The PDK used here is IHP SG13G2 with a modified .lib file: the timing, capacitance and power values were changed, while the .lef, .gds and wire RC files are unchanged. All results below are for the modified .lib, and differ from what the original PDK gives.

$ cat src/rtl/btb_update_arbiter_pkg.sv
// Shared types for the BTB update arbiter: write kinds, FSM states, the
// queued FU update entry and the registered BTB write packet.
// The struct field widths come from the package constants below. The top
// level defaults its XLEN/BTB_LEN parameters to the same constants, so
// change both together.
package btb_update_arbiter_pkg;

    localparam int BTB_ARB_XLEN    = 32;
    localparam int BTB_ARB_BTB_LEN = 32;
    localparam int BTB_ARB_IDX_W   = $clog2(BTB_ARB_BTB_LEN);
    localparam int BTB_ARB_TAG_W   = BTB_ARB_XLEN - BTB_ARB_IDX_W - 2;

    typedef enum logic [1:0] {
        WR_INVAL  = 2'd0,
        WR_ALLOC  = 2'd1,
        WR_UPDATE = 2'd2
    } BTB_WR_KIND;

    typedef enum logic {
        ST_RUN   = 1'b0,
        ST_SWEEP = 1'b1
    } BTB_ARB_STATE;

    typedef struct packed {
        logic [BTB_ARB_XLEN-1:0] pc;
        logic [BTB_ARB_XLEN-1:0] target;
        logic                    taken;
    } BTB_UPD_ENTRY;

    typedef struct packed {
        BTB_WR_KIND               kind;
        logic [BTB_ARB_IDX_W-1:0] index;
        logic [BTB_ARB_TAG_W-1:0] tag;
        logic [BTB_ARB_XLEN-1:0]  target;
        logic                     taken;
    } BTB_WR_PACKET;

endpackage

$ cat src/rtl/btb_update_arbiter_upd_fifo.sv
// btb_upd_fifo: 2-write / 1-read queue for resolved FU updates.
// Slot 0 is written ahead of slot 1. Occupancy is held in an explicit
// counter, so full and empty never depend on pointer equality. The caller
// never pushes more than the free space; pop is ignored when empty.
// Clear drops the contents, including a push in the same cycle.
module btb_upd_fifo #(
    parameter  int W     = 65,
    parameter  int DEPTH = 4,
    localparam int PTR_W = $clog2(DEPTH),
    localparam int CNT_W = PTR_W + 1
) (
    input  logic             clk,
    input  logic             rst_n,
    input  logic             clear_i,
    input  logic [1:0]       push_i,
    input  logic [W-1:0]     data0_i,
    input  logic [W-1:0]     data1_i,
    input  logic             pop_i,
    output logic [W-1:0]     head_o,
    output logic [CNT_W-1:0] count_o
);

    logic [W-1:0]     mem_q [DEPTH];
    logic [PTR_W-1:0] wptr_q, wptr_d;
    logic [PTR_W-1:0] rptr_q, rptr_d;
    logic [PTR_W-1:0] wptr_plus1;
    logic [CNT_W-1:0] count_q, count_d;
    logic             pop_en;

    assign pop_en     = pop_i && (count_q != '0);
    assign wptr_plus1 = wptr_q + PTR_W'(1);
    assign head_o     = mem_q[rptr_q];
    assign count_o    = count_q;

    // Pointer and occupancy next-state; pointers wrap modulo DEPTH.
    always_comb begin
        wptr_d  = wptr_q + PTR_W'(push_i[0]) + PTR_W'(push_i[1]);
        rptr_d  = rptr_q + PTR_W'(pop_en);
        count_d = count_q + CNT_W'(push_i[0]) + CNT_W'(push_i[1]) - CNT_W'(pop_en);
        if (clear_i) begin
            wptr_d  = '0;
            rptr_d  = '0;
            count_d = '0;
        end
    end

    // Pointer and occupancy registers.
    always_ff @(posedge clk or negedge rst_n) begin
        if (!rst_n) begin
            wptr_q  <= '0;
            rptr_q  <= '0;
            count_q <= '0;
        end else begin
            wptr_q  <= wptr_d;
            rptr_q  <= rptr_d;
            count_q <= count_d;
        end
    end

    // Entry storage; slot 1 lands behind slot 0 when both push together.
    always_ff @(posedge clk) begin
        if (!clear_i) begin
            if (push_i[0]) mem_q[wptr_q] <= data0_i;
            if (push_i[1]) mem_q[push_i[0] ? wptr_plus1 : wptr_q] <= data1_i;
        end
    end

endmodule

$ cat src/rtl/btb_update_arbiter.sv
// btb_update_arbiter: serialises all BTB writes through one write port.
// Queued FU updates win over decode allocation hints; a flush runs an
// invalidate sweep over every index. All btb_wr_* outputs are registered:
// a decision made in cycle N is visible in cycle N+1 for one cycle.
// Optional build macro BTB_ARB_STATS_EN adds saturating drop/stall counters.
//
// FU handshake: fu_upd_ready is a registered-state function (RUN and at
// least two free queue slots). An FU slot is accepted in a cycle exactly
// when its fu_upd_valid bit and fu_upd_ready are both 1; a valid while ready
// is 0 is a protocol error and is ignored. Allocation hints have no ready:
// they are either issued this cycle or dropped.
module btb_update_arbiter
    import btb_update_arbiter_pkg::*;
#(
    parameter  int BTB_LEN     = BTB_ARB_BTB_LEN,
    parameter  int XLEN        = BTB_ARB_XLEN,
    parameter  int QUEUE_DEPTH = 4,
    localparam int IDX_W       = $clog2(BTB_LEN),
    localparam int TAG_W       = XLEN - IDX_W - 2,
    localparam int CNT_W       = $clog2(QUEUE_DEPTH) + 1
) (
    input  logic              clock,
    input  logic              reset,
    input  logic              id_alloc_valid,
    input  logic [XLEN-1:0]   id_alloc_pc,
    input  logic [1:0]        fu_upd_valid,
    input  logic [2*XLEN-1:0] fu_upd_pc,
    input  logic [2*XLEN-1:0] fu_upd_target,
    input  logic [1:0]        fu_upd_taken,
    output logic              fu_upd_ready,
    input  logic              flush_req,
    output logic              sweep_busy,
    output logic              btb_wr_valid,
    output logic [1:0]        btb_wr_kind,
    output logic [IDX_W-1:0]  btb_wr_index,
    output logic [TAG_W-1:0]  btb_wr_tag,
    output logic [XLEN-1:0]   btb_wr_target,
    output logic              btb_wr_taken,
    output logic [CNT_W-1:0]  queue_count
`ifdef BTB_ARB_STATS_EN
    ,
    output logic [31:0]       stat_alloc_drop,
    output logic [31:0]       stat_fu_stall
`endif
);

    BTB_ARB_STATE     state_q, state_d;
    logic [IDX_W-1:0] sweep_cnt_q, sweep_cnt_d;   // next index to invalidate
    logic             wr_valid_q, wr_valid_d;
    BTB_WR_PACKET     wr_pkt_q, wr_pkt_d;

    BTB_UPD_ENTRY     fu0_entry, fu1_entry, q_head;
    logic [CNT_W-1:0] q_count;
    logic [1:0]       q_push;
    logic             q_pop;
    logic             q_clear;
    logic             fu_ready;
    logic             alloc_issue;
    logic             unused_pc_lsbs;

    assign fu0_entry = '{pc: fu_upd_pc[XLEN-1:0], target: fu_upd_target[XLEN-1:0],
                         taken: fu_upd_taken[0]};
    assign fu1_entry = '{pc: fu_upd_pc[2*XLEN-1:XLEN], target: fu_upd_target[2*XLEN-1:XLEN],
                         taken: fu_upd_taken[1]};

    // Byte-offset bits of a PC never reach the BTB.
    assign unused_pc_lsbs = ^{id_alloc_pc[1:0], q_head.pc[1:0]};

    assign fu_ready = (state_q == ST_RUN) &&
                      ((CNT_W'(QUEUE_DEPTH) - q_count) >= CNT_W'(2));

    btb_upd_fifo #(
        .W     ($bits(BTB_UPD_ENTRY)),
        .DEPTH (QUEUE_DEPTH)
    ) u_fifo (
        .clk     (clock),
        .rst_n   (reset),
        .clear_i (q_clear),
        .push_i  (q_push),
        .data0_i (fu0_entry),
        .data1_i (fu1_entry),
        .pop_i   (q_pop),
        .head_o  (q_head),
        .count_o (q_count)
    );

    // FSM next state, write-port arbitration and queue control.
    always_comb begin
        state_d     = state_q;
        sweep_cnt_d = sweep_cnt_q;
        wr_valid_d  = 1'b0;
        wr_pkt_d    = '0;
        q_push      = fu_upd_valid & {2{fu_ready}};
        q_pop       = 1'b0;
        q_clear     = 1'b0;
        alloc_issue = 1'b0;

        case (state_q)
            ST_RUN: begin
                if (flush_req) begin
                    // Index 0 goes out now; the counter tracks the next one.
                    q_clear       = 1'b1;
                    state_d       = ST_SWEEP;
                    wr_valid_d    = 1'b1;
                    wr_pkt_d.kind = WR_INVAL;
                    sweep_cnt_d   = IDX_W'(1);
                end else if (q_count != '0) begin
                    q_pop           = 1'b1;
                    wr_valid_d      = 1'b1;
                    wr_pkt_d.kind   = WR_UPDATE;
                    wr_pkt_d.index  = q_head.pc[IDX_W+1:2];
                    wr_pkt_d.tag    = q_head.pc[XLEN-1:IDX_W+2];
                    wr_pkt_d.target = q_head.target;
                    wr_pkt_d.taken  = q_head.taken;
                end else if (id_alloc_valid && (fu_upd_valid == 2'b00)) begin
                    alloc_issue     = 1'b1;
                    wr_valid_d      = 1'b1;
                    wr_pkt_d.kind   = WR_ALLOC;
                    wr_pkt_d.index  = id_alloc_pc[IDX_W+1:2];
                    wr_pkt_d.tag    = id_alloc_pc[XLEN-1:IDX_W+2];
                    wr_pkt_d.target = '0;
                    wr_pkt_d.taken  = 1'b1;
                end
            end
            ST_SWEEP: begin
                wr_valid_d    = 1'b1;
                wr_pkt_d.kind = WR_INVAL;
                if (flush_req) begin
                    q_clear     = 1'b1;
                    sweep_cnt_d = IDX_W'(1);
                end else begin
                    wr_pkt_d.index = sweep_cnt_q;
                    sweep_cnt_d    = sweep_cnt_q + IDX_W'(1);
                    if (sweep_cnt_q == IDX_W'(BTB_LEN - 1)) begin
                        state_d = ST_RUN;
                    end
                end
            end
            default: begin
                state_d = ST_RUN;
            end
        endcase
    end

    // FSM state and sweep counter.
    always_ff @(posedge clock or negedge reset) begin
        if (!reset) begin
            state_q     <= ST_RUN;
            sweep_cnt_q <= '0;
        end else begin
            state_q     <= state_d;
            sweep_cnt_q <= sweep_cnt_d;
        end
    end

    // Registered BTB write port.
    always_ff @(posedge clock or negedge reset) begin
        if (!reset) begin
            wr_valid_q <= 1'b0;
            wr_pkt_q   <= '0;
        end else begin
            wr_valid_q <= wr_valid_d;
            wr_pkt_q   <= wr_pkt_d;
        end
    end

    assign btb_wr_valid  = wr_valid_q;
    assign btb_wr_kind   = wr_pkt_q.kind;
    assign btb_wr_index  = wr_pkt_q.index;
    assign btb_wr_tag    = wr_pkt_q.tag;
    assign btb_wr_target = wr_pkt_q.target;
    assign btb_wr_taken  = wr_pkt_q.taken;
    assign sweep_busy    = wr_valid_q && (wr_pkt_q.kind == WR_INVAL);
    assign fu_upd_ready  = fu_ready;
    assign queue_count   = q_count;

`ifdef BTB_ARB_STATS_EN
    logic [31:0] stat_alloc_drop_q;
    logic [31:0] stat_fu_stall_q;

    // Saturating counters for dropped allocs and stalled FU strobes.
    always_ff @(posedge clock or negedge reset) begin
        if (!reset) begin
            stat_alloc_drop_q <= '0;
            stat_fu_stall_q   <= '0;
        end else begin
            if (id_alloc_valid && !alloc_issue && (stat_alloc_drop_q != '1)) begin
                stat_alloc_drop_q <= stat_alloc_drop_q + 32'd1;
            end
            if (!fu_ready && (fu_upd_valid != 2'b00) && (stat_fu_stall_q != '1)) begin
                stat_fu_stall_q <= stat_fu_stall_q + 32'd1;
            end
        end
    end

    assign stat_alloc_drop = stat_alloc_drop_q;
    assign stat_fu_stall   = stat_fu_stall_q;
`endif

endmodule

$ cat config.mk
export PLATFORM = ihp-sg13g2
export DESIGN_NAME = btb_update_arbiter
export DESIGN_NICKNAME = d
export VERILOG_FILES = /design/src/rtl/btb_update_arbiter_pkg.sv /design/src/rtl/btb_update_arbiter_upd_fifo.sv /design/src/rtl/btb_update_arbiter.sv
export SDC_FILE = /design/constraint.sdc
export NUM_CORES = 1
export LEC_CHECK = 0
export ABC_AREA = 1
export BUFFER_PORTS_ARGS = -buffer_cell sg13g2_buf_4
export CAP_MARGIN = 20
export CORE_MARGIN = 20
export CORE_UTILIZATION = 45
export DETAILED_ROUTE_END_ITERATION = 10
export GPL_TIMING_DRIVEN = 0
export HOLD_SLACK_MARGIN = 0.15
export LIB_FILES = /design/modified/sg13g2_stdcell_typ_1p20V_25C.lib
export PLACE_DENSITY = 0.75
export SYNTH_ARGS = -nofsm -noshare
export SYNTH_HDL_FRONTEND = slang
export SYNTH_SLANG_ARGS = --single-unit
$ cat constraint.sdc
create_clock -name clock -period 2.7 [get_ports clock]
set_input_delay 0.27 -clock clock [delete_from_list [all_inputs] [get_ports clock]]
set_output_delay 0.27 -clock clock [all_outputs]
set_load 0.02 [all_outputs]
$ cat ihp-sg13g2_excerpts/config.mk
# Excerpt of ihp-sg13g2/config.mk
# A value set with ?= is a default, which the design's own settings replace.
export DONT_USE_CELLS += \
sg13g2_lgcp_1 \
sg13g2_sighold \
sg13g2_slgcp_1 \
sg13g2_dfrbp_2
export MIN_ROUTING_LAYER    ?= Metal2
export MAX_ROUTING_LAYER    ?= Metal5
$ cat ihp-sg13g2_excerpts/tech.lef
# Excerpt of ihp-sg13g2/lef/sg13g2_tech.lef
LAYER Metal2
  TYPE ROUTING ;
  DIRECTION VERTICAL ;
  PITCH 0.48 ;
  WIDTH 0.20 ;
END Metal2
LAYER Metal3
  TYPE ROUTING ;
  DIRECTION HORIZONTAL ;
  PITCH 0.42 ;
  WIDTH 0.20 ;
END Metal3
LAYER Metal4
  TYPE ROUTING ;
  DIRECTION VERTICAL ;
  PITCH 0.48 ;
  WIDTH 0.20 ;
END Metal4
LAYER Metal5
  TYPE ROUTING ;
  DIRECTION HORIZONTAL ;
  PITCH 0.42 ;
  WIDTH 0.20 ;
END Metal5
# Excerpt of ihp-sg13g2/lef/sg13g2_stdcell.lef
SITE CoreSite
  CLASS CORE ;
  SIZE 0.48 BY 3.78 ;
END CoreSite
$ cat ihp-sg13g2_excerpts/setRC.tcl
# Excerpt of ihp-sg13g2/setRC.tcl
# Resistance in kohm and capacitance in pF, per um of wire. Final timing uses extracted values instead.
set_layer_rc -layer Metal2 -resistance 2.53519E-03 -capacitance 1.69121E-04
set_layer_rc -layer Metal3 -resistance 1.54329E-03 -capacitance 1.82832E-04
set_layer_rc -layer Metal4 -resistance 6.31424E-04 -capacitance 1.66454E-04
set_layer_rc -layer Metal5 -resistance 6.84051E-04 -capacitance 8.57431E-05
set_wire_rc -signal -resistance 2.07259E-03 -capacitance 1.73072E-04
set_wire_rc -clock -resistance 2.48603E-03 -capacitance 1.44812E-04
$ cat ihp-sg13g2_excerpts/modified/cells.lib
/* modified .lib (not the original values) */
/* An excerpt, not the whole library; the values are the modified ones that the flow read. It holds,
   for a selection of cell families, the type with the most instances after synthesis of run 1. Some
   cells of the worst setup path after synthesis of run 1 are included. Some of that path's arcs
   have their delay table, with only the index points near the path's slews and loads. The other
   tables are samples, cut to their first index points. Other cells, attributes and tables are
   omitted. */
/* /design/modified/sg13g2_stdcell_typ_1p20V_25C.lib (modified) */
library (sg13g2_stdcell_typ_1p20V_25C) {
  delay_model : table_lookup;
  capacitive_load_unit (1,pf);
  leakage_power_unit : "1pW";
  time_unit : "1ns";
  voltage_unit : "1V";
  nom_voltage : 1.2;
  power_lut_template (POWER_7x7ds1) {
    variable_1 : input_transition_time;
    variable_2 : total_output_net_capacitance;
  }
  lu_table_template (TIMING_DELAY_7x7ds1) {
    variable_1 : input_net_transition;
    variable_2 : total_output_net_capacitance;
  }
  power_lut_template (passive_POWER_7x1ds1) {
    variable_1 : input_transition_time;
  }
  cell (sg13g2_a21oi_1) {
    area : 9.072;
    cell_leakage_power : 187.742;
    pin (Y) {
      direction : "output";
      function : "!((A1*A2)+B1)";
      timing () {
        related_pin : "A1";
        timing_sense : negative_unate;
        timing_type : combinational;
        cell_rise (TIMING_DELAY_7x7ds1) {
          index_1 ("0.0186, 0.0966, 0.174");
          index_2 ("0.001, 0.0234, 0.039");
          values ( \
            "0.050663, 0.192999, 0.290235", \
            "0.0784596, 0.228055, 0.325749", \
            "0.0936755, 0.257528, 0.356465" \
          );
        }
      }
      internal_power () {
        related_pin : "B1";
        rise_power (POWER_7x7ds1) {
          index_1 ("0.0186, 0.0966");
          index_2 ("0.001, 0.0234, 0.039");
          values ( \
            "0.00180792, 0.00216864, 0.00213536", \
            "0.00176, 0.00196801, 0.00200673" \
          );
        }
      }
    }
    pin (A1) {
      direction : "input";
      capacitance : 0.00322489;
    }
    pin (A2) {
      direction : "input";
      capacitance : 0.00326295;
    }
    pin (B1) {
      direction : "input";
      capacitance : 0.00307977;
    }
  }
  cell (sg13g2_buf_1) {
    area : 7.2576;
    cell_leakage_power : 162.166;
    pin (X) {
      direction : "output";
      function : "A";
    }
    pin (A) {
      direction : "input";
      capacitance : 0.00248973;
    }
  }
  cell (sg13g2_buf_4) {
    area : 14.5152;
    pin (X) {
      direction : "output";
      function : "A";
      timing () {
        related_pin : "A";
        timing_sense : positive_unate;
        timing_type : combinational;
        cell_rise (TIMING_DELAY_7x7ds1) {
          index_1 ("0.0186, 0.0966");
          index_2 ("0.001, 0.0936");
          values ( \
            "0.11338, 0.234355", \
            "0.180099, 0.302966" \
          );
        }
      }
    }
    pin (A) {
      direction : "input";
      capacitance : 0.00407237;
    }
  }
  cell (sg13g2_dfrbpq_1) {
    area : 48.9888;
    cell_leakage_power : 770.879;
    pin (Q) {
      direction : "output";
      function : "IQ";
      timing () {
        related_pin : "CLK";
        timing_sense : non_unate;
        timing_type : rising_edge;
        cell_rise (TIMING_DELAY_7x7ds1) {
          index_1 ("0.0186, 0.0966");
          index_2 ("0.0234, 0.039");
          values ( \
            "0.336765, 0.402605", \
            "0.394747, 0.460764" \
          );
        }
      }
    }
    pin (CLK) {
      direction : "input";
      capacitance : 0.00218805;
      internal_power () {
        rise_power (passive_POWER_7x1ds1) {
          index_1 ("0.0186, 0.0966, 0.174");
          values ( \
            "0.0117096, 0.0113001, 0.0113281" \
          );
        }
      }
    }
    pin (D) {
      direction : "input";
      capacitance : 0.0011215;
    }
    pin (RESET_B) {
      direction : "input";
      capacitance : 0.00401846;
    }
    ff (IQ,IQN) {
      clear : "RESET_B'";
      clocked_on : "CLK";
      next_state : "D";
    }
  }
  cell (sg13g2_inv_1) {
    area : 5.4432;
    cell_leakage_power : 86.9444;
    pin (Y) {
      direction : "output";
      function : "!(A)";
    }
    pin (A) {
      direction : "input";
      capacitance : 0.00275275;
    }
  }
  cell (sg13g2_inv_4) {
    area : 10.8864;
    pin (Y) {
      direction : "output";
      function : "!(A)";
      timing () {
        related_pin : "A";
        timing_sense : negative_unate;
        timing_type : combinational;
        cell_fall (TIMING_DELAY_7x7ds1) {
          index_1 ("0.0966, 0.174, 0.3294, 0.6408");
          index_2 ("0.001, 0.0936");
          values ( \
            "0.0537269, 0.197697", \
            "0.067089, 0.254733", \
            "0.0837561, 0.340124", \
            "0.106329, 0.46597" \
          );
        }
      }
    }
    pin (A) {
      direction : "input";
      capacitance : 0.0107723;
    }
  }
  cell (sg13g2_nand3_1) {
    area : 9.072;
    cell_leakage_power : 89.8003;
    pin (Y) {
      direction : "output";
      function : "!(A*B*C)";
      timing () {
        related_pin : "A";
        timing_sense : negative_unate;
        timing_type : combinational;
        cell_rise (TIMING_DELAY_7x7ds1) {
          index_1 ("0.0186, 0.0966");
          index_2 ("0.001, 0.0234, 0.039");
          values ( \
            "0.0376593, 0.131399, 0.19496", \
            "0.0724625, 0.194581, 0.260186" \
          );
        }
      }
    }
    pin (A) {
      direction : "input";
      capacitance : 0.0025054;
    }
    pin (B) {
      direction : "input";
      capacitance : 0.00261826;
    }
    pin (C) {
      direction : "input";
      capacitance : 0.00259188;
    }
  }
  cell (sg13g2_nor2b_1) {
    area : 9.072;
    cell_leakage_power : 119.837;
    pin (Y) {
      direction : "output";
      function : "!(A+!B_N)";
    }
    pin (A) {
      direction : "input";
      capacitance : 0.00342047;
    }
    pin (B_N) {
      direction : "input";
      capacitance : 0.00265114;
    }
  }
  cell (sg13g2_nor2b_2) {
    area : 12.7008;
    pin (Y) {
      direction : "output";
      function : "!(A+!B_N)";
      timing () {
        related_pin : "A";
        timing_sense : negative_unate;
        timing_type : combinational;
        cell_rise (TIMING_DELAY_7x7ds1) {
          index_1 ("0.0186, 0.0966");
          index_2 ("0.001, 0.0468");
          values ( \
            "0.0399385, 0.216993", \
            "0.0666969, 0.262916" \
          );
        }
      }
    }
    pin (A) {
      direction : "input";
      capacitance : 0.00663583;
    }
    pin (B_N) {
      direction : "input";
      capacitance : 0.00313615;
    }
  }
  cell (sg13g2_o21ai_1) {
    area : 9.072;
    cell_leakage_power : 202.624;
    pin (Y) {
      direction : "output";
      function : "!((A1+A2)*B1)";
      timing () {
        related_pin : "A2";
        timing_sense : negative_unate;
        timing_type : combinational;
        cell_fall (TIMING_DELAY_7x7ds1) {
          index_1 ("0.0186, 0.0966, 0.174");
          index_2 ("0.001, 0.0234");
          values ( \
            "0.0460072, 0.156397", \
            "0.0732018, 0.197427", \
            "0.0880674, 0.231253" \
          );
        }
      }
      internal_power () {
        related_pin : "B1";
        rise_power (POWER_7x7ds1) {
          index_1 ("0.0186, 0.0966, 0.174");
          index_2 ("0.001, 0.0234");
          values ( \
            "0.00215767, 0.00281199", \
            "0.00196227, 0.00251127", \
            "0.00215119, 0.00232698" \
          );
        }
      }
    }
    pin (A1) {
      direction : "input";
      capacitance : 0.003911;
    }
    pin (A2) {
      direction : "input";
      capacitance : 0.0038751;
    }
    pin (B1) {
      direction : "input";
      capacitance : 0.00372317;
    }
  }
  cell (sg13g2_or2_1) {
    area : 9.072;
    cell_leakage_power : 172.343;
    pin (X) {
      direction : "output";
      function : "(A+B)";
      timing () {
        related_pin : "B";
        timing_sense : positive_unate;
        timing_type : combinational;
        cell_rise (TIMING_DELAY_7x7ds1) {
          index_1 ("0.0186, 0.0966");
          index_2 ("0.001, 0.0234");
          values ( \
            "0.0636727, 0.143736", \
            "0.105365, 0.186278" \
          );
        }
      }
    }
    pin (A) {
      direction : "input";
      capacitance : 0.00209844;
    }
    pin (B) {
      direction : "input";
      capacitance : 0.00195255;
    }
  }
  cell (sg13g2_tiehi) {
    area : 7.2576;
    cell_leakage_power : 52.2595;
    pin (L_HI) {
      direction : "output";
      function : "1";
    }
  }
  cell (sg13g2_xnor2_1) {
    area : 14.5152;
    cell_leakage_power : 247.354;
    pin (Y) {
      direction : "output";
      function : "!(A^B)";
      timing () {
        related_pin : "B";
        timing_sense : non_unate;
        timing_type : combinational;
        cell_rise (TIMING_DELAY_7x7ds1) {
          index_1 ("0.0966, 0.174, 0.3294");
          index_2 ("0.001, 0.0234, 0.039");
          values ( \
            "0.124475, 0.356768, 0.505784", \
            "0.153759, 0.41332, 0.563935", \
            "0.193393, 0.512322, 0.67684" \
          );
        }
      }
    }
    pin (A) {
      direction : "input";
      capacitance : 0.004385;
    }
    pin (B) {
      direction : "input";
      capacitance : 0.00396888;
    }
  }
}
(results with the modified .lib)
# Word-level counts from Yosys, hierarchy flattened
# Memory sizes are Yosys's and may differ from the RTL's.
# Cells that the tools add are included.
# W data, S select, Z words.
# classes
mux	31
add_sub_neg	9
bitwise	2
n_reduce_logical	7
eq_ne	2
order_cmp	1
# ops
op	count
$mux W65	1
$mux W64	1
$mux W63	1
$mux W58	1
$mux W1	15
$mux W5	3
$pmux W7 S2	1
$pmux W5 S2	1
$mux W2	4
$add A2 B1 Y2	3
$add A3 B1 Y3	2
$add A5 B1 Y5 const B	1
$eq A5 B5 Y1 const B	1
$logic_and A1 B1 Y1	4
$logic_not A2 Y1	2
$pmux W1 S2	2
$ge A3 B2 Y1 const B	1
$mux W3	1
$reduce_bool A3 Y1	1
$sub A3 B1 Y3	1
$sub A3 B3 Y3 const A	1
$add A2 B1 Y2 const B	1
$and A2 B2 Y2	1
$ne A2 B2 Y1 const B	1
$not A1 Y1	1
# word_totals
output_inout_bits	71
ram_bits	260
memories	1
input_bits	168
word_cells	64
ff_bits	79
# memory_table
memory	depth	width	read_ports	rd_clocked_by_memory_dff	wr	line_no	text
u_fifo.mem_q	4	65	1	0	2	btb_update_arbiter_upd_fifo.sv:23	logic [W-1:0] mem_q [DEPTH];

# Depth between registers and ports, before layout
# Gate-level depths: netlist of run 1.
# logic_depth
word_depth	8
depth_mapped	15
mapped_depth_nobuf	13

# By module
# Synthesis of run 1 repeated with hierarchy kept, for this count alone.
# unflattened
hier_cells	1847
area_unflattened_um2	30028.7
# by_module_without_submodules
module	cells_each	n_inst	area_per_inst_um2
btb_upd_fifo	1586	1	24832.3
btb_update_arbiter	261	1	5196.4

# Worst setup path after synthesis of run 1
# Ideal clock, no wire load.
# synth_timing
path_kind	flip-flop to flip-flop
start	register u_fifo.count_q[2], in the netlist u_fifo.count_o[2]
end	memory u_fifo.mem_q[2][36]
required_ps	2511
stages_incl_launch_ff	14
synth_period_minus_slack_ps	2528
path_slack_ps	172
arrival_ps	2339
setup_time_ps	189
n_path_buf	3
cell_sequence	dfrbpq_1 inv_4 nand3_1 nand2_2 nor2b_2 nand2_2 xnor2_1 nand2_2 nor2_1 buf_4 or2_1 buf_8 buf_8 o21ai_1
# synth_lines
element	line_no	text
start: declaration	btb_update_arbiter_upd_fifo.sv:27	logic [CNT_W-1:0] count_q, count_d;
start signal: assignment	btb_update_arbiter_upd_fifo.sv:56	count_q <= count_d;
end: declaration	btb_update_arbiter_upd_fifo.sv:23	

# Use of the excerpt's cells after synthesis of run 1
# synth_cells_by_type
cell	count	area_um2
o21ai_1	410	3719.5
dfrbpq_1	331	16215.3
inv_1	296	1611.2
a21oi_1	236	2141.0
buf_1	83	602.4
nor2b_1	67	607.8
nand3_1	36	326.6
xnor2_1	3	43.5
nor2b_2	3	38.1
or2_1	3	27.2
buf_4	2	29.0
inv_4	2	21.8
tiehi	1	7.3
types not in the excerpt (12)	304	3788.4
total	1777	29179.1

# Cell delays on the worst setup path before layout of run 1
# Ideal clock, no wire load.
# synth_launch
path_kind	flip-flop to flip-flop
launch_clock_arrival_ns	0.0000
# synth_path_arcs
cell	arc	edge_in_out	input_slew_ns	fanout	load_cap_pF	cell_delay_ns
dfrbpq_1	CLK -> Q	rise -> rise	0.0000	3	0.0345	0.3697
inv_4	A -> Y	rise -> fall	0.2242	3	0.0114	0.0960
nand3_1	A -> Y	fall -> rise	0.0735	2	0.0076	0.0959
nand2_2	A -> Y	rise -> fall	0.1083	1	0.0064	0.0960
nor2b_2	A -> Y	fall -> rise	0.0698	3	0.0275	0.1671
nand2_2	A -> Y	rise -> fall	0.1746	7	0.0317	0.2325
xnor2_1	B -> Y	fall -> rise	0.1864	2	0.0118	0.2839
nand2_2	A -> Y	rise -> fall	0.2442	2	0.0104	0.1490
nor2_1	A -> Y	fall -> rise	0.1148	1	0.0042	0.1159
buf_4	A -> X	rise -> rise	0.0964	10	0.0295	0.2177
or2_1	B -> X	rise -> rise	0.0780	1	0.0096	0.1263
buf_8	A -> X	rise -> rise	0.0626	9	0.0698	0.1669
buf_8	A -> X	rise -> rise	0.0786	10	0.0409	0.1612
o21ai_1	A2 -> Y	rise -> fall	0.0578	1	0.0011	0.0604
# synth_path_end
arrival_ns	2.3386
required_ns	2.5107
path_slack_ns	0.1721

(results with the modified .lib)
==> results of run 1 <==
sequential cells by signal, indices dropped and copies added (netlist names):
register	cells
btb_wr_index	5
u_fifo.count_o	3
btb_wr_taken	1
u_fifo.rptr_q	2
btb_wr_tag	25
btb_wr_valid	1
sweep_cnt_q	5
btb_wr_target	32
state_q	1
u_fifo.wptr_q	2
btb_wr_kind	2
u_fifo.mem_q	252
metal layers:
metal	share of wire, %	GRT usage [%]
Metal2	49	31.6
Metal3	43	19.5
Metal5	0.10	0
Metal4	7.8	0.620
path summary, 6_finish.rpt:
check / slack (ns) / start / endpoint / cells past startpoint
min in group asynchronous: 0.86 / reset / btb_wr_target[28] / 3
setup reg to reg: -0.14 / u_fifo.count_o[2] / u_fifo.mem_q[0][40] / 14
hold / removal: 0.35 / id_alloc_valid / btb_wr_tag[1] / 6
max in group asynchronous: 0.66 / reset / btb_wr_index[2] / 6
hold reg to reg: 0.47 / u_fifo.mem_q[2][16] / u_fifo.mem_q[2][16] / 2
setup / recovery: -0.14 / u_fifo.count_o[2] / u_fifo.mem_q[0][40] / 14
cell families after synthesis:
family,after synthesis
compound gates,839
buf+inv,438
flops,331
simple gates,165
xor+xnor,3
other cells,1
per-stage QoR:
stage / cell area (um2) / power [mW] / setup WS [ns]
2_1_floorplan: 31000 / 7.36 / 0.172
3_3_place_gp: 34400 / 7.64 / -0.0497
3_5_place_dp: 35500 / 7.67 / -2.11
4_1_cts: 41900 / 13.0 / -0.197
5_1_grt: 42600 / 13.3 / -0.293
6_report: 42600 / 13.0 / -0.141
cells in the mapped netlist, drive strengths merged:
| library cell | n | share of area (%) |
|---|---|---|
| nor2b | 70 | 2.2 |
| or2 | 3 | 0.093 |
| nor2 | 15 | 0.40 |
| a22oi | 193 | 7.2 |
| buf | 137 | 6.3 |
| inv | 301 | 5.7 |
| dfrbpq | 331 | 56 |
| nand3 | 36 | 1.1 |
| nand2 | 26 | 0.70 |
| nand2b | 4 | 0.14 |
| nor3 | 11 | 0.34 |
| o21ai | 410 | 13 |
| xnor2 | 3 | 0.15 |
| tiehi | 1 | 0.025 |
| a21oi | 236 | 7.3 |
cell usage in the layout, fill, tap and decap left out, types with 34 or more instances in the layout:
cell type / Yosys / final
buf_16: 14 / 101
a21oi_1: 236 / 236
buf_1: 83 / 176
o21ai_1: 410 / 410
dlygate4sd3_1: 0 / 162
dfrbpq_1: 331 / 327
buf_4: 2 / 246
nand3_1: 36 / 36
buf_2: 22 / 61
nor2b_1: 67 / 67
a22oi_1: 193 / 193
inv_1: 296 / 296
buf_8: 16 / 34
tiehi: 1 / 252
worst max-delay path: cells and delay by family, from the launching register on:
| family | cells | cell delay [ns] |
|---|---|---|
| xor gates and xnor gates | 1 | 0.29 |
| and+or+nand+nor | 6 | 0.80 |
| buffers and inverters | 5 | 0.96 |
| AOI/OAI and AO/OA | 2 | 0.24 |
| DFF | 1 | 0.31 |
power by group through the flow:
stage | Clock, mW | Combinational [mW] | Sequential [mW]
after detailed placement | 0 | 0.586 | 7.09
after global routing | 5.39 | 0.876 | 7.02
after CTS | 5.20 | 0.787 | 7.00
after floorplan | 0 | 0.287 | 7.07
after global placement | 0 | 0.558 | 7.08
final | 5.21 | 0.819 | 7.01
repair_timing:
item                                    CTS  global route
endpoints found under the setup margin  259           281
setup buffers                            21            26
cloned                                    0             0
gates resized for setup                 149            97
hold endpoints to repair                289             0
hold buffers                            163             0
pin swaps                                 9            21
area by class of cell:
type	instances	area, um2
Inverter	301	1650
Buffer	133	1860
Timing Repair Buffer	590	9180
Sequential cell	331	16200
Tie cell	252	1830
Fill cell	2827	20800
Clock buffer	57	2390
Multi-Input combinational cell	1007	9470
Clock inverter	1	10.9
==> results by group, run 1 <==
Timing
  • Layout Skew: between 0.01 and 0.015 ns
  • Max-fanout violation count: 0
  • Tcrit/Tclk final: 105%
  • Measured slew at the worst slew-check pin: a little over 0.5 ns
  • Hold Violations, Final: 0
  • RSZ-0062 raised after global routing: true
  • Post-layout minimum cycle time: roughly 2.8 ns
  • Max-slew violations: 0
  • Worst Slack Setup Final: -0.141 ns
  • Finish-stage setup viols: roughly 140
  • Final hold slack: between 0.3 and 0.4 ns
  • Max Fclk: between 0.3 and 0.4 GHz
  • Slew margin rel.: around 80%
  • Setup TNS: -4.72 ns

Synth
  • Mux contribution to synthesized area: 0%
  • Post-synthesis cell count: roughly 1,800
  • Netlist cell types: 25
  • Syn Std Cell Area: around 29,000 um2
  • Flops & latches, synth: approximately 330
  • Largest family of logic cells by synthesized area: compound AO/OA/AOI/OAI gates
  • Compound-Gate Fraction of Synth Area: between 20% and 30%
  • Simple-gate area share of the yosys netlist: roughly 5%
  • Mean Syn Cell Area: 16.4 um2
  • Xor-xnor portion of the synthesized cell area: less than 1%
  • Synth Warn #: 1
  • Register area share after synthesis: a little under three fifths

Global routing
  • Largest net degree at the start of global routing: 9
  • Antenna violations before repair: 0
  • Gr ovfl total: 0
  • Vias in the first global route: approximately 16,000
  • First-pass GRT wire length: ~130 mm
  • Total global-route track usage: between 10% and 20%

Setup path
  • Max stage delay on crit path: roughly 0.31 ns
  • CP arrival: 3.19 ns
  • Element type at the critical path end: register
  • Worst-path fanout max: 8
  • Worst Path Required: 3.05 ns
  • CP max stage cell: dfrbpq_2
  • Critical path class: reg -> reg
  • Worst-path cell chain: inv_4 -> nand3_1 -> nand2_2 -> nor2b_2 -> nand2_2 -> xnor2_1 -> nand2_2 -> buf_1 -> nor2_2 -> buf_16 -> buf_1 -> buf_2 -> a22oi_1 -> o21ai_1
  • Crit start category: register
  • CP most frequent cell: nand2_2

Routing
  • Metal4 Routed Length: about 6.8 mm
  • DRC Markers: 0
  • Final wirelength: ~90 mm
  • WL Metal3: ~38 mm
  • Wirelength per Cell: between 30 and 40 um
  • Via-per-instance ratio: approximately 6.3
  • Drt pass-1 iters: 5
  • DR iter-0 viols: roughly 1,500
  • ANT nets after route: 0
  • Via count: ~17,000
  • Metal2 WL: ~43 mm

Power and ir drop
  • Switching Fraction: 14.4%
  • PD cells: between 300 and 400 nW/um2
  • Internal Pwr Total: roughly 11 mW
  • Psw: approximately 1.9 mW
  • Flop pwr share: 53.8%
  • Clk pwr share: between 30 and 40%
  • Worst VDD drop: about 9.5 mV
  • LEAKAGE: 1960 nW
  • Comb pwr share: 6.3%

Place
  • Final GP Congestion: around 0.53
  • Port bufs: between 200 and 250
  • DPL Wire Length: 62.6 mm
  • Cells after DPL: 2,411

Clocking
  • CTS Root Cell: buf_8
  • H-tree depth: 3
  • Worst-skew pair later-pin latency: slightly below 0.6 ns
  • CTS sink count: around 330
  • Clock tree buffer depth: 3
  • Reg clk slew, reported paths: around 0.050 ns
  • CTS tree: done
  • Num CTS Buffers: 51

Cells and area
  • Synth-to-layout area growth: 46.0%
  • ANT cells: 0
  • Layout cell share with drive strength beyond 1: 17.4%
  • Final core utilization: 67.1%
  • Final nets: between 2,000 and 3,000
  • Final std cells w/o fill: approximately 2,700

Outcome
  • Failing checks: setup timing
  • Outcome: finished with violations

Floorplanning
  • N_taps: 0
  • Core ar.: between 60,000 and 70,000 um2
  • Die ar.: 86,800 um2
  • # rows: between 60 and 70
  • Initial Utilization: 46.0%
  • DIE WIDTH: between 200 and 300 um
  • Die Height: between 200 and 300 um
  • Ports: about 240

Hold path
  • HP Class: in -> reg

Flow run
  • Max-cap viol count: 0
No activity file was read; power rests on OpenSTA's default activity.
==> inputs of run 2 (changes only) <==
--- a/config.mk
+++ b/config.mk
@@ -14,7 +14,7 @@
 export GPL_TIMING_DRIVEN = 0
 export HOLD_SLACK_MARGIN = 0.15
 export LIB_FILES = /design/modified/sg13g2_stdcell_typ_1p20V_25C.lib
-export PLACE_DENSITY = 0.75
+export PLACE_DENSITY = 0.66
 export SYNTH_ARGS = -nofsm -noshare
 export SYNTH_HDL_FRONTEND = slang
 export SYNTH_SLANG_ARGS = --single-unit
(results with the modified .lib)
==> run 2 against run 1 <==
The run still ends with setup timing unresolved. Setup slack worse by 0.10 ns. Die area stayed put. Clock power hardly changed. Final cell count hardly changed. Non-clock buffer count is 2 lower. Total power is 0.29% lower. First-iteration DRC count is 21% lower. Largest power group unchanged. Flip-flop and latch count stayed put. Hold slack worse by 0.060 ns.
==> results by group, run 2 (synthesized netlist as in run 1, its figures left out) <==
Cells and area
  • Final core utilization: just under 70%
  • Biggest register: u_fifo.mem_q
  • Most common cell after layout, fill and taps aside: o21ai_1
  • Most frequent cells in the layout: o21ai_1 (410), dfrbpq_1 (327), inv_1 (296)
  • Layout cell share with drive strength beyond 1: a little under a fifth
  • Synth-to-layout area growth: 47.1%
  • Area occupied by multi-input gates: 9500 um2
  • Final nets: 2,833
  • Max reg flops: around 250
  • Sequential Area: 16,200 um2
  • Fill count: 2,866
  • Final std cells w/o fill: approximately 2,700
  • ANT cells: 0

Global routing
  • Total global-route track usage: roughly 12%
  • Metal4 usage in global routing: less than 1%
  • Metal3 usage: between 10% and 20%
  • Gr ovfl total: 0
  • GR peak layer: Metal2
  • Metal2 usage: 31.2%
  • Antenna violations before repair: 0
  • Largest net degree at the start of global routing: 9
  • First-pass GRT wire length: 124 mm
  • Vias in the first global route: ~16,000

Timing
  • Max Fclk: approximately 0.34 GHz
  • Post-layout minimum cycle time: between 2 and 3 ns
  • Layout Skew: roughly 0.016 ns
  • Max-fanout violation count: 0
  • RSZ-0062 raised after global routing: true
  • Finish-stage setup viols: 240
  • Measured slew at the worst slew-check pin: around 0.51 ns
  • Slew margin rel.: approximately 80%
  • Final hold slack: ~0.29 ns
  • Worst Slack Setup Final: -0.243 ns
  • Hold Violations, Final: 0
  • Tcrit/Tclk final: 109%
  • Max-slew violations: 0

Floorplanning
  • # rows: between 60 and 70
  • DIE WIDTH: 295 um
  • Core ar.: approximately 63,000 um2
  • Die Height: 295 um
  • Initial Utilization: a little under half
  • Die ar.: 86,800 um2
  • N_taps: 0
  • Ports: between 200 and 250

Place
  • Cells after DPL: ~2,400
  • Port bufs: 232
  • Dpl ws: -2.05 ns
  • Final GP Congestion: 0.514
  • DPL Wire Length: 61.7 mm

Setup path
  • Critical path class: reg -> reg
  • Worst-path cell chain: inv_4 -> nand3_1 -> nand2_2 -> nor2b_2 -> nand2_2 -> buf_8 -> nor2_1 -> inv_1 -> nor3_1 -> buf_2 -> buf_8 -> buf_1 -> buf_2 -> a22oi_1 -> o21ai_1
  • CP arrival: 3.31 ns
  • Crit start category: register
  • CP max stage cell: buf_2
  • Max stage delay on crit path: between 0.3 and 0.4 ns
  • Worst-path fanout max: 8
  • Element type at the critical path end: register
  • Worst Path Required: 3.06 ns

Clocking
  • Worst-skew pair later-pin latency: between 0.5 and 0.6 ns
  • Reg clk slew, reported paths: approximately 0.040 ns
  • CTS sink count: around 330
  • CTS Root Cell: buf_8
  • CTS tree: done
  • H-tree depth: 3
  • Clock tree buffer depth: 3
  • Num CTS Buffers: between 50 and 60

Power and ir drop
  • LEAKAGE: ~1900 nW
  • Comb pwr share: 6.2%
  • Clk pwr share: 39.9%
  • Internal Pwr Total: 11.2 mW
  • Worst VDD drop: a little over 6 mV
  • Psw: 1.84 mW
  • PD cells: between 300 and 400 nW/um2
  • Flop pwr share: between 50% and 60%
  • Switching Fraction: between 10% and 20%

Routing
  • Wirelength per Cell: 31.4 um
  • Via-per-instance ratio: around 6.0
  • ANT nets after route: 0
  • Final wirelength: 83.9 mm
  • Drt pass-1 iters: 5
  • Via count: 16,152
  • DR iter-0 viols: around 1,200
  • DRC Markers: 0

Outcome
  • Outcome: finished with violations
  • Failing checks: setup timing

Flow run
  • Max-cap viol count: 0

Hold path
  • HP Class: in -> reg
[run 2: worst paths after layout]
| path | cells past startpoint | startpoint | slack [ns] | to |
|---|---|---|---|---|
| max | 15 | u_fifo.count_o[2] | -0.24 | u_fifo.mem_q[2][37] |
| min | 6 | fu_upd_valid[1] | 0.29 | u_fifo.count_o[1] |
| max reg2reg | 15 | u_fifo.count_o[2] | -0.24 | u_fifo.mem_q[2][37] |
| min reg2reg | 2 | u_fifo.mem_q[3][15] | 0.47 | u_fifo.mem_q[3][15] |
| max in group asynchronous | 5 | reset | 0.97 | u_fifo.count_o[1] |
| min in group asynchronous | 3 | reset | 0.85 | btb_wr_taken |
[run 2: cell type report]
cell class              count  area share [%]
tie cells                 252            4.26
clock buffers              57            5.57
inverters                 301            3.86
plain buffers             126            4.30
repair buffers            595            22.1
flip-flops and latches    331            37.8
clock inverters             1          0.0254
multi-input cells        1007            22.1
[run 2: repair_timing]
| item | 4_1_cts | 5_1_grt |
|---|---|---|
| hold endpoints to repair | 289 | 0 |
| hold buffers | 161 | 0 |
| pin swaps | 19 | 24 |
| setup endpoints to repair | 263 | 280 |
| resized for setup | 219 | 63 |
| setup buffers | 46 | 10 |
[run 2: layer usage]
metal / vias to the layer above / routed length, um
Metal1: 7914 / -
Metal2: 7526 / 42700
Metal3: 706 / 36000
Metal4: 6 / 5160
Metal5: - / 70
[run 2: power groups by stage]
stage	Clock (mW)	Sequential [mW]	Combinational, mW
2_1_floorplan	0	7.07	0.287
3_3_place_gp	0	7.08	0.562
3_5_place_dp	0	7.08	0.586
4_1_cts	5.19	7.00	0.785
5_1_grt	5.37	7.01	0.868
6_report	5.19	7.00	0.803
[run 2: stage by stage]
| step | power [mW] | instance area (um2) | TNS (ns) |
|---|---|---|---|
| after CTS | 13.0 | 42500 | -15.03 |
| after detailed placement | 7.67 | 35500 | -424.31 |
| after floorplan | 7.36 | 31000 | 0 |
| after global placement | 7.64 | 34400 | -4.55 |
| after global routing | 13.3 | 42900 | -77.01 |
| final | 13.0 | 42900 | -34.75 |
[run 2: critical path, delay by kind of cell (launching register included)]
family	cells	cell delay, ns
buffers and inverters	7	1.42
AO/OA/AOI/OAI	2	0.25
AND/OR/NAND/NOR	6	0.74
flip-flops	1	0.31
==> inputs of run 3 (changes only) <==
--- a/config.mk
+++ b/config.mk
@@ -15,6 +15,7 @@
 export HOLD_SLACK_MARGIN = 0.15
 export LIB_FILES = /design/modified/sg13g2_stdcell_typ_1p20V_25C.lib
 export PLACE_DENSITY = 0.66
+export SKIP_LAST_GASP = 1
 export SYNTH_ARGS = -nofsm -noshare
 export SYNTH_HDL_FRONTEND = slang
 export SYNTH_SLANG_ARGS = --single-unit
(results with the modified .lib)
==> run 3 against run 2 <==
The run still ends with setup timing unresolved. Clock power barely moved. Cell area barely moved. Critical path depth did not move. Clock skew rose by 0.00053 ns. Flip-flop and latch count did not move. Non-clock buffer count rose by 2. Largest cell class unchanged.
==> results by group, run 3 (synthesized netlist as in run 1, its figures left out) <==
Outcome
  • Outcome: finished with violations
  • Failing checks: setup timing

Timing
  • Max-slew violations: 0
  • Max-fanout violation count: 0
  • Max Fclk: about 0.34 GHz
  • Hold Violations, Final: 0
  • Post-layout minimum cycle time: approximately 2.9 ns
  • Final hold slack: 0.289 ns
  • Tcrit/Tclk final: 109%
  • Measured slew at the worst slew-check pin: about 0.54 ns
  • Layout Skew: between 0.015 and 0.02 ns
  • RSZ-0062 raised after global routing: true
  • Slew margin rel.: a little under 80%
  • Finish-stage setup viols: 241
  • Worst Slack Setup Final: -0.237 ns

Routing
  • ANT nets after route: 0
  • Via count: 16,239
  • DRC Markers: 0
  • DR iter-0 viols: approximately 1,200
  • Via-per-instance ratio: about 6.1
  • Drt pass-1 iters: 4
  • Wirelength per Cell: between 30 and 40 um
  • Final wirelength: around 84 mm

Floorplanning
  • Initial Utilization: between 40% and 50%
  • DIE WIDTH: roughly 290 um
  • Ports: around 240
  • N_taps: 0
  • # rows: 66
  • Die ar.: between 80,000 and 90,000 um2
  • Die Height: ~290 um
  • Core ar.: 63,500 um2

Clocking
  • CTS tree: done
  • Num CTS Buffers: 51
  • CTS Root Cell: buf_8
  • Worst-skew pair later-pin latency: slightly below 0.6 ns
  • Reg clk slew, reported paths: 0.05 ns
  • Clock tree buffer depth: 3
  • H-tree depth: 3
  • CTS sink count: around 330

Power and ir drop
  • PD cells: between 300 and 400 nW/um2
  • Worst VDD drop: about 6.0 mV
  • LEAKAGE: between 1500 and 2000 nW

Cells and area
  • Layout cell share with drive strength beyond 1: 17.8%
  • Most common cell after layout, fill and taps aside: o21ai_1
  • Most frequent cells in the layout: o21ai_1 (410), dfrbpq_1 (327), inv_1 (296)
  • Sequential Area: approximately 16,000 um2
  • Fill count: around 2,900
  • Area occupied by multi-input gates: ~9500 um2
  • Biggest register: u_fifo.mem_q
  • Synth-to-layout area growth: 47.1%
  • Final nets: around 2,800
  • Final std cells w/o fill: between 2,000 and 3,000
  • Max reg flops: ~250
  • ANT cells: 0

Setup path
  • Element type at the critical path end: register
  • Worst Path Required: about 3.1 ns
  • Worst-path fanout max: 8
  • CP arrival: between 3 and 4 ns
  • Crit start category: register
  • Critical path class: reg -> reg

Place
  • DPL Wire Length: between 60 and 70 mm
  • Port bufs: ~230
  • Final GP Congestion: 0.514
  • Dpl ws: -2.05 ns
  • Cells after DPL: about 2,400

Global routing
  • Antenna violations before repair: 0
  • First-pass GRT wire length: between 100 and 150 mm
  • Total global-route track usage: around an eighth
  • Gr ovfl total: 0
  • Vias in the first global route: approximately 16,000
  • Largest net degree at the start of global routing: 9

Hold path
  • HP Class: in -> reg

Flow run
  • Max-cap viol count: 0
## run 3: cell types whose count changed in the layout (fill, tap and decap cells not counted), sizes merged
cell  change
buf       +2
## run 3: final timing paths
| path | slack [ns] | from | cells past startpoint | endpoint |
|---|---|---|---|---|
| hold / removal | 0.29 | fu_upd_valid[1] | 6 | u_fifo.count_o[1] |
| max in group asynchronous | 0.96 | reset | 5 | u_fifo.count_o[1] |
| hold reg to reg | 0.47 | u_fifo.mem_q[3][22] | 2 | u_fifo.mem_q[3][22] |
| min in group asynchronous | 0.88 | reset | 3 | btb_wr_taken |
| setup reg to reg | -0.24 | u_fifo.count_o[2] | 15 | u_fifo.mem_q[2][37] |
| setup / recovery | -0.24 | u_fifo.count_o[2] | 15 | u_fifo.mem_q[2][37] |
## run 3: per-stage QoR
stage | instance area [um2] | utilization [%] | power [mW] | setup TNS, ns
6_report | 42900 | 67.7 | 13.0 | -34.66
5_1_grt | 42900 | 67.7 | 13.3 | -77.23
4_1_cts | 42500 | 67.0 | 13.0 | -15.13
3_5_place_dp | 35500 | 55.9 | 7.67 | -424.31
3_3_place_gp | 34400 | 54.2 | 7.64 | -4.55
2_1_floorplan | 31000 | - | 7.36 | 0
## run 3: cell type report
cell class / instances / share of cell area, %
plain buffers: 126 / 4.30
clock inverters: 1 / 0.0254
tie cells: 252 / 4.26
repair buffers: 597 / 22.1
inverters: 301 / 3.86
multi-input cells: 1007 / 22.1
clock buffers: 57 / 5.56
flip-flops and latches: 331 / 37.8
## run 3: report_power, final
| group | internal, mW | total, mW | switching, mW |
|---|---|---|---|
| logic | 0.482 | 0.802 | 0.320 |
| clock network | 3.74 | 5.19 | 1.45 |
| registers | 6.93 | 7.00 | 0.0698 |
## run 3: routing by layer
layer	GRT usage (%)	wire [um]	up-vias
Metal5	0	6	-
Metal4	0.456	5520	6
Metal3	19.4	36100	778
Metal2	31.1	42300	7539
Metal1	-	-	7916
## run 3: critical path, cell delays in order (launching register included)
cell and delay [ns]:
dfrbpq_2 0.31, inv_4 0.06, nand3_1 0.09, nand2_2 0.12, nor2b_2 0.10, nand2_2 0.18
buf_8 0.20, nor2_1 0.08, inv_1 0.17, nor3_1 0.17, buf_2 0.23, buf_8 0.20
buf_1 0.23, buf_2 0.32, a22oi_1 0.16, o21ai_1 0.09
## run 3: what timing repair did
action	in CTS	in global routing
setup buffers	46	10
gates resized for setup	217	61
pin swaps	19	24
endpoints found under the hold margin	289	0
endpoints found under the setup margin	263	280
hold buffers	161	0
